==> config.mk <==
export PLATFORM = ihp-sg13g2
export DESIGN_NAME = param_datapath
export DESIGN_NICKNAME = d
export VERILOG_FILES = /design/src/rtl/param_datapath.sv
export SDC_FILE = /design/constraint.sdc
export NUM_CORES = 2
export LEC_CHECK = 0
export ABC_AREA = 0
export BUFFER_PORTS_ARGS = -buffer_cell sg13g2_buf_2
export CAP_MARGIN = 10
export CORE_UTILIZATION = 40
export DETAILED_ROUTE_END_ITERATION = 12
export HOLD_SLACK_MARGIN = 0.05
export SYNTH_ARGS = -nofsm -noshare
export SYNTH_HDL_FRONTEND = slang
export SYNTH_SLANG_ARGS = --single-unit
==> constraint.sdc <==
create_clock -name clk -period 6.8 [get_ports clk]
set_input_delay 0.34 -clock clk [delete_from_list [all_inputs] [get_ports clk]]
set_output_delay 0.34 -clock clk [all_outputs]
set_load 0.02 [all_outputs]
==> src/rtl/param_datapath.sv <==
// param_datapath: parametrised single-bus datapath with iterative signed mul/div unit
module param_datapath #(
  parameter int DATA_W = 32,
  parameter int NREGS = 16,
  localparam int RW = $clog2(NREGS),
  localparam int SW = $clog2(DATA_W)
) (
  input  logic              clk,
  input  logic              reset,
  input  logic [DATA_W-1:0] inport_data,
  input  logic [DATA_W-1:0] mem_rdata,
  input  logic [DATA_W-1:0] immediate,
  input  logic [3:0]        bus_src,
  input  logic [RW-1:0]     rsel_out,
  input  logic [RW-1:0]     rsel_in,
  input  logic              ba_out,
  input  logic              rin,
  input  logic              hi_in,
  input  logic              lo_in,
  input  logic              y_in,
  input  logic              z_in,
  input  logic              pc_in,
  input  logic              ir_in,
  input  logic              mar_in,
  input  logic              mdr_in,
  input  logic              inport_in,
  input  logic              outport_in,
  input  logic [1:0]        mdr_src,
  input  logic [3:0]        alu_op,
  input  logic              alu_start,
  output logic [DATA_W-1:0] bus,
  output logic [DATA_W-1:0] pc_q,
  output logic [DATA_W-1:0] ir_q,
  output logic [DATA_W-1:0] mar_q,
  output logic [DATA_W-1:0] mdr_q,
  output logic [DATA_W-1:0] outport_q,
  output logic              busy,
  output logic              done,
  output logic              div0
);
  localparam int CW = $clog2(DATA_W + 1);
  typedef enum logic [1:0] {IDLE, RUN, FIN} state_t;
  state_t state_q, state_d;
  logic [DATA_W-1:0] r_q [NREGS];
  logic [DATA_W-1:0] hi_q, lo_q, y_q, inport_q;
  logic [2*DATA_W-1:0] z_q, z_d;
  logic [DATA_W:0] acc_q, acc_d, m_q, m_d, sum, sh, trial;
  logic [DATA_W-1:0] qr_q, qr_d, alu_res, mdr_d, abs_a, abs_b, qv;
  logic [CW-1:0] cnt_q, cnt_d;
  logic [SW-1:0] s;
  logic q1_q, q1_d, mul_q, mul_d, sa_q, sa_d, sq_q, sq_d, dz_q, dz_d, done_d, div0_d, start;
  always_comb begin
    case (bus_src)
      4'd0: bus = (ba_out && rsel_out == '0) ? '0 : r_q[rsel_out];
      4'd1: bus = hi_q;
      4'd2: bus = lo_q;
      4'd3: bus = z_q[2*DATA_W-1:DATA_W];
      4'd4: bus = z_q[DATA_W-1:0];
      4'd5: bus = pc_q;
      4'd6: bus = mdr_q;
      4'd7: bus = inport_q;
      4'd8: bus = immediate;
      default: bus = '0;
    endcase
  end
  assign s = bus[SW-1:0];
  always_comb begin
    case (alu_op)
      4'd0: alu_res = y_q + bus;
      4'd1: alu_res = y_q - bus;
      4'd2: alu_res = y_q & bus;
      4'd3: alu_res = y_q | bus;
      4'd4: alu_res = y_q >> s;
      4'd5: alu_res = $signed(y_q) >>> s;
      4'd6: alu_res = y_q << s;
      4'd7: alu_res = (y_q >> s) | (y_q << (DATA_W - s));
      4'd8: alu_res = (y_q << s) | (y_q >> (DATA_W - s));
      4'd9: alu_res = -bus;
      4'd10: alu_res = ~bus;
      4'd11: alu_res = bus + DATA_W'(1);
      default: alu_res = '0;
    endcase
  end
  assign mdr_d = mdr_src == 2'd0 ? bus : mdr_src == 2'd1 ? mem_rdata : mdr_src == 2'd2 ? immediate : '0;
  assign abs_a = y_q[DATA_W-1] ? -y_q : y_q;
  assign abs_b = bus[DATA_W-1] ? -bus : bus;
  assign start = state_q == IDLE && alu_start && (alu_op == 4'd12 || alu_op == 4'd13);
  assign sum = (qr_q[0] && !q1_q) ? acc_q - m_q : (!qr_q[0] && q1_q) ? acc_q + m_q : acc_q;
  assign sh = {acc_q[DATA_W-1:0], qr_q[DATA_W-1]};
  assign trial = sh - m_q;
  assign qv = sq_q ? -qr_q : qr_q;
  assign busy = state_q != IDLE;
  always_comb begin
    state_d = state_q;
    cnt_d = cnt_q;
    acc_d = acc_q;
    qr_d = qr_q;
    q1_d = q1_q;
    m_d = m_q;
    mul_d = mul_q;
    sa_d = sa_q;
    sq_d = sq_q;
    dz_d = dz_q;
    done_d = 1'b0;
    div0_d = div0;
    z_d = z_q;
    if (state_q == IDLE && z_in) z_d = {{DATA_W{1'b0}}, alu_res};
    if (start) begin
      state_d = RUN;
      cnt_d = CW'(DATA_W);
      mul_d = alu_op == 4'd12;
      acc_d = '0;
      q1_d = 1'b0;
      qr_d = mul_d ? bus : abs_a;
      m_d = mul_d ? {y_q[DATA_W-1], y_q} : {1'b0, abs_b};
      sa_d = y_q[DATA_W-1];
      sq_d = y_q[DATA_W-1] ^ bus[DATA_W-1];
      dz_d = bus == '0;
      if (!mul_d && !dz_d) div0_d = 1'b0;
    end else if (state_q == RUN) begin
      cnt_d = cnt_q - CW'(1);
      state_d = cnt_q == CW'(1) ? FIN : RUN;
      if (mul_q) {acc_d, qr_d, q1_d} = {sum[DATA_W], sum, qr_q};
      else begin
        acc_d = trial[DATA_W] ? sh : trial;
        qr_d = {qr_q[DATA_W-2:0], ~trial[DATA_W]};
      end
    end else if (state_q == FIN) begin
      state_d = IDLE;
      done_d = 1'b1;
      z_d = mul_q ? {acc_q[DATA_W-1:0], qr_q} : {sa_q ? -acc_q[DATA_W-1:0] : acc_q[DATA_W-1:0], dz_q ? {DATA_W{1'b1}} : qv};
      if (!mul_q && dz_q) div0_d = 1'b1;
    end
  end
  always_ff @(posedge clk) begin
    if (!reset) begin
      for (int i = 0; i < NREGS; i++) r_q[i] <= '0;
      {hi_q, lo_q, y_q, z_q, pc_q, ir_q, mar_q, mdr_q, inport_q, outport_q} <= '0;
      {acc_q, qr_q, q1_q, m_q, mul_q, sa_q, sq_q, dz_q, cnt_q} <= '0;
      state_q <= IDLE;
      done <= 1'b0;
      div0 <= 1'b0;
    end else begin
      state_q <= state_d;
      cnt_q <= cnt_d;
      acc_q <= acc_d;
      qr_q <= qr_d;
      q1_q <= q1_d;
      m_q <= m_d;
      mul_q <= mul_d;
      sa_q <= sa_d;
      sq_q <= sq_d;
      dz_q <= dz_d;
      done <= done_d;
      div0 <= div0_d;
      z_q <= z_d;
      if (rin) r_q[rsel_in] <= bus;
      if (hi_in) hi_q <= bus;
      if (lo_in) lo_q <= bus;
      if (y_in) y_q <= bus;
      if (pc_in) pc_q <= bus;
      if (ir_in) ir_q <= bus;
      if (mar_in) mar_q <= bus;
      if (mdr_in) mdr_q <= mdr_d;
      if (inport_in) inport_q <= inport_data;
      if (outport_in) outport_q <= bus;
    end
  end
endmodule

Yosys cells after proc, flatten, opt, wreduce, memory -nomap -nowiden
Memory sizes are Yosys's and may differ from the RTL's. Cells that the tools add are included.

Register bits after elaboration: 465. Bits in writable memories: 512. Input bits: 129. Memories: 1.

Memory list: r_q (depth 16, width 32, rd ports 1, clocked after memory_dff 0, write ports 16, line 44) `logic [DATA_W-1:0] r_q [NREGS];`.

$add $sub $neg: 12. Eq/ne operators: 28. Shift-type cells: 5. Mux-type cells: 44. Bitwise operators: 8. Reduce and logical (&&, ||, !) cells: 31.

Operators with widths (count): $mux W32 (14); $pmux W32 S12 (1); $mux W64 (5); $pmux W32 S9 (1); $mux W33 (5); $neg A32 Y32 (4); $or A32 B32 Y32 (3); $sub A33 B33 Y33 (2); $add A33 B33 Y33 (1); $add A32 B1 Y32 const B (1); $add A32 B32 Y32 (1); $and A32 B32 Y32 (1); $eq A4 B3 Y1 const B (8); $logic_not A32 Y1 (1); $not A32 Y32 (1); $reduce_or A32 Y1 (1); $shl A32 B32 Y32 (1); $shl A32 B5 Y32 (1); $shr A32 B32 Y32 (1); $shr A32 B5 Y32 (1); $sshr A32 B5 Y32 (1); $sub A32 B32 Y32 (1); $eq A4 B4 Y1 const B (7); $eq A4 B2 Y1 const B (4); 25 further kinds (61).

Logic depth before layout (Yosys ltp)
Depth after elaboration: 12. Gate-level depth with buffers: 31. Mapped depth without buffers: 21.

Least setup slack after synthesis
No wires, ideal clock.

Kind: input to register. Start: input bus_src[3]. End: register z_q[31]. Arrival time: 3.372 ns. Required time: 6.681 ns. Path slack: 3.308 ns. Cell stages on the path: 31. Cell sequence: buf_8 > nor2b_2 > buf_8 > and2_1 > buf_8 > a221oi_1 > and4_1 > buf_8 > inv_8 > nor3_2 > buf_8 > nand4_1 > buf_4 > nor4_2 > and4_1 > buf_8 > and2_2 > buf_8 > nand4_1 > buf_4 > nor2_2 > nand2_2 > inv_4 > nand2_2 > nor3_2 > and2_1 > buf_8 > xnor2_1 > a221oi_1 > nand2b_1 > nand2_1.

Longest elaborated chain between the ends: 10. Elaborated cells between the ends (all ways): 30.

RTL lines: from (decl) (line 13) `input logic [3:0] bus_src,`; $eq A4 B4 Y1, or another cell as far along (line 53) `case (bus_src)`; $pmux W32 S9 * (line 53); $sub A6 B5 Y7 (line 76, 77); $shr A32 B32 Y32 or $shl A32 B32 Y32 (tied branches) (line 77, 76); $or A32 B32 Y32 (on tied branches) (line 77, 76); $pmux W32 S12 * (line 68) `case (alu_op)`; $mux W64 * (line 107) `if (state_q == IDLE && z_in) z_d = {{DATA_W{1'b0}}, alu_res};`; $mux W64 (line 128) `end else if (state_q == FIN) begin`; $mux W64 (line 120) `end else if (state_q == RUN) begin`; $mux W64 * (line 108) `if (start) begin`; to (signal assigned) (line 156) `z_q <= z_d;`; to (decl) (line 46) `logic [2*DATA_W-1:0] z_q, z_d;`.

Every way passes the cells marked *; elsewhere a longest branch is shown, timed or not. A chain may end at the register's enable or synchronous reset.

Worst setup path in the final report
Start: input rsel_out[0]. End: register z_q[30].

Longest elaborated chain between the ends: 12. Elaborated cells between the ends (all ways): 25.

RTL lines: from (decl) (line 14) `input logic [RW-1:0] rsel_out,`; branches (longest 2 deep; another with $mem_v2 Z16 W32); $mux W32 * (line 54) `4'd0: bus = (ba_out && rsel_out == '0) ? '0 : r_q[rsel_out];`; $pmux W32 S9 * (line 53); $sub A6 B5 Y7 (line 76, 77); $shr A32 B32 Y32 or $shl A32 B32 Y32 (tied branches) (line 77, 76); $or A32 B32 Y32 (on tied branches) (line 77, 76); $pmux W32 S12 * (line 68); $mux W64 * (line 107); $mux W64 (line 128); $mux W64 (line 120); $mux W64 * (line 108).

Every way passes the cells marked *.

==> flow_summary.toml <==
[outcome]
outcome = "finished, violations left"
violations = "max-fanout violations"

[clock_network]
cts_num_sinks = 977
cts_buffer_depth = 4
cts_htree_levels = 5
cts_tree = "built"
postCtsHoldBufs = 13
clkLatencyLatePin_ns = 0.45
numCtsBuffers = 172
cts_setup_buffers = 0
clkSlewWorstSetupHoldPaths_ns = 0.03
ctsResizeCount = 0
cts-root-buf = "buf_16"

[sta]
fin_crit_ns = 4.95
rsz0062_at_grt = "no"
setup_tns_ns = 0
worst_pin_slew_ns = 0.983
finalClockSkew_ns = 0.0494
post-route-period-util = 0.728
setup_violations = 0
slew_viol_final = 0
drv_fanout = 2
fmax_ghz = 0.202
hold_viol = 0
maxSlewHeadroom = 0.608

[setup_path]
worstRegToRegCells = 22
timing.rr.end = "acc_q[9]"
path_class = "in -> reg"
worstPathArrival_ns = 5.27
path_common_cell = "buf_1"
crit_path_top_delay_cell = "a221oi_1"
max_stage_delay_ns = 0.54
startpoint_type = "primary input"
reg2reg_from = "m_q[1]"
crit_required_ns = 7.12
regToRegSetupSlack_ns = 2.08
cp-end-kind = "flop"
critPathMaxFanout = 8

[yosys]
synthTopCellsByCount = "1314 x o21ai_1, 977 x dfrbpq_1, 932 x nor2_1"
synthFlopType = "dfrbpq_1"
ys.warnings.count = 1
avgSynthCellArea_sq_um = 14.5
synth.distinct_cells = 45
synth_top_area_cell = "dfrbpq_1"
netlist.area_leader.share = 0.387
ys_seq_elements = 977
synth_area_sq_um = 124000
yosysMostFrequentCell = "o21ai_1"
syn-instance-count = 8525
yosys-top-cells-area = "dfrbpq_1 39%, o21ai_1 9.6%, nor2_1 5.5%"
yosysSeqAreaShare = 0.387

[hold_path]
hold_depth = 3
hold_start = "inport_data[8]"
hp-class = "in -> reg"
whs_endpoint = "inport_q[8]"

[place]
placed_area_sq_um = 131000
gp_congestion = 0.737
dp_hpwl_mm = 323
port_buffers = 323

[grt]
grt_pass1_vias = 65800
grt.overflow.total = 0
grt_max_degree = 17
grt_pass1_wl_mm = 549
antenna_found_initial = 4
grt_usage = 0.139

[drt]
drc_errors = 0
viasPerCell = 7.05
post_drt_wl_per_cell_um = 39.3
firstDrtPassIters = 7
metal2Wirelength_mm = 172
vias = 70600
wl_metal4_mm = 48.9
routed_wl_mm = 393
wl_metal3_mm = 161
drtIter0Drc = 7467
postRouteAntennaNets = 0

[floorplan]
initial_utilization = 0.403
die_h_um = 591
tap_cells = 0
dieArea_sq_um = 349000
io_pins = 324
die_x_um = 591
rows = 146
core_area_sq_um = 306000

[job]
cap_violations = 0

[layout]
drive_gt1_frac = 0.0584
fin_area_sq_um = 140000
fillers = 18500
nNetsFinal = 10100
synthToLayoutAreaGrowth_pct = 13.4

[power]
power_density_nw_per_um2 = 117
cellLeakagePower_nw = 11100
ir_drop_v = 0.00731
==> how the worst max path moves through the flow <==
| stage | from | endpoint |
|---|---|---|
| detailed placement | rsel_out[0] | z_q[30] |
| global placement | rsel_out[0] | z_q[30] |
| floorplan | bus_src[3] | z_q[31] |
| global route | rsel_out[0] | z_q[30] |
| CTS | rsel_out[0] | z_q[30] |
| finish | rsel_out[0] | z_q[30] |
==> critical path, delay by kind of cell <==
kind                      cells  cell delay (ns)
AOI/OAI and AO/OA            10             1.94
xor gates and xnor gates      1             0.13
and+or+nand+nor               6             1.10
buffers and inverters         6             1.34
muxes                         2             0.41
==> through the flow <==
stage          setup slack (ns)  hold WS [ns]  power (W)  std cells  utilization
4_1_cts                    1.95        0.0518     0.0162       9977        0.455
6_report                   1.85         0.123     0.0164      10000        0.457
3_3_place_gp               1.56         0.275     0.0105       9785        0.428
2_1_floorplan              3.31         0.261    0.00978       9501            -
5_1_grt                    1.58        0.0536     0.0167      10000        0.457
3_5_place_dp               1.46         0.280     0.0105       9785        0.428
==> flip-flops by register name (all words and copies together) (netlist names), 33 cells and up <==
signal / flops
z_q: 64
m_q: 33
r_q: 512
acc_q: 33
==> logic make-up (layout without fill, tap and decap cells) <==
| family | after synthesis | count (layout) | synth area share |
|---|---|---|---|
| and+or+nand+nor | 3199 | 3199 | 0.216 |
| buffers and inverters | 1314 | 1819 | 0.0913 |
| other | 1 | 980 | 0.0000587 |
| DFF | 977 | 977 | 0.387 |
| muxes | 360 | 360 | 0.0774 |
| AOI/OAI and AO/OA | 2267 | 2267 | 0.180 |
| xor gates and xnor gates | 407 | 407 | 0.0478 |
==> report_power, final <==
| part | internal (W) | switching (W) |
|---|---|---|
| clock network | 0.00381 | 0.00195 |
| registers | 0.00797 | 0.000116 |
| logic | 0.000838 | 0.00165 |
==> metal layers <==
layer,part of all wire,up-vias,track usage
Metal1,-,32300,-
Metal2,0.44,33000,0.316
Metal3,0.41,4745,0.208
Metal4,0.12,536,0.0304
Metal5,0.027,-,0.0109
==> area by class of cell <==
| cell class | count | area (sq um) | share of cell area |
|---|---|---|---|
| Sequential cell | 977 | 47900 | 0.342 |
| Multi-Input combinational cell | 6233 | 64400 | 0.460 |
| Clock inverter | 1 | 5.44 | 0.0000389 |
| Inverter | 175 | 1010 | 0.00720 |
| Timing Repair Buffer | 1465 | 11600 | 0.0828 |
| Tie cell | 977 | 7090 | 0.0506 |
| Antenna cell | 3 | 16.3 | 0.000117 |
| Clock buffer | 178 | 8070 | 0.0576 |
==> layout by cell type, fill, tap and decap left out, types with 63 or more instances in the layout <==
cell / Yosys / final
nor2_1: 932 / 932
buf_1: 831 / 1097
nor3_1: 160 / 160
nor2b_1: 65 / 65
a21oi_1: 493 / 493
nand2_1: 834 / 834
mux2_1: 207 / 207
dfrbpq_1: 977 / 977
tiehi: 1 / 977
and2_1: 117 / 117
inv_1: 158 / 159
a221oi_1: 192 / 192
nand3_1: 664 / 664
buf_2: 167 / 326
a22oi_1: 190 / 190
buf_16: 7 / 178
nand2b_1: 147 / 147
a21o_1: 63 / 63
mux4_1: 152 / 152
xnor2_1: 355 / 355
o21ai_1: 1314 / 1314
(Power assumes the default switching activity.)
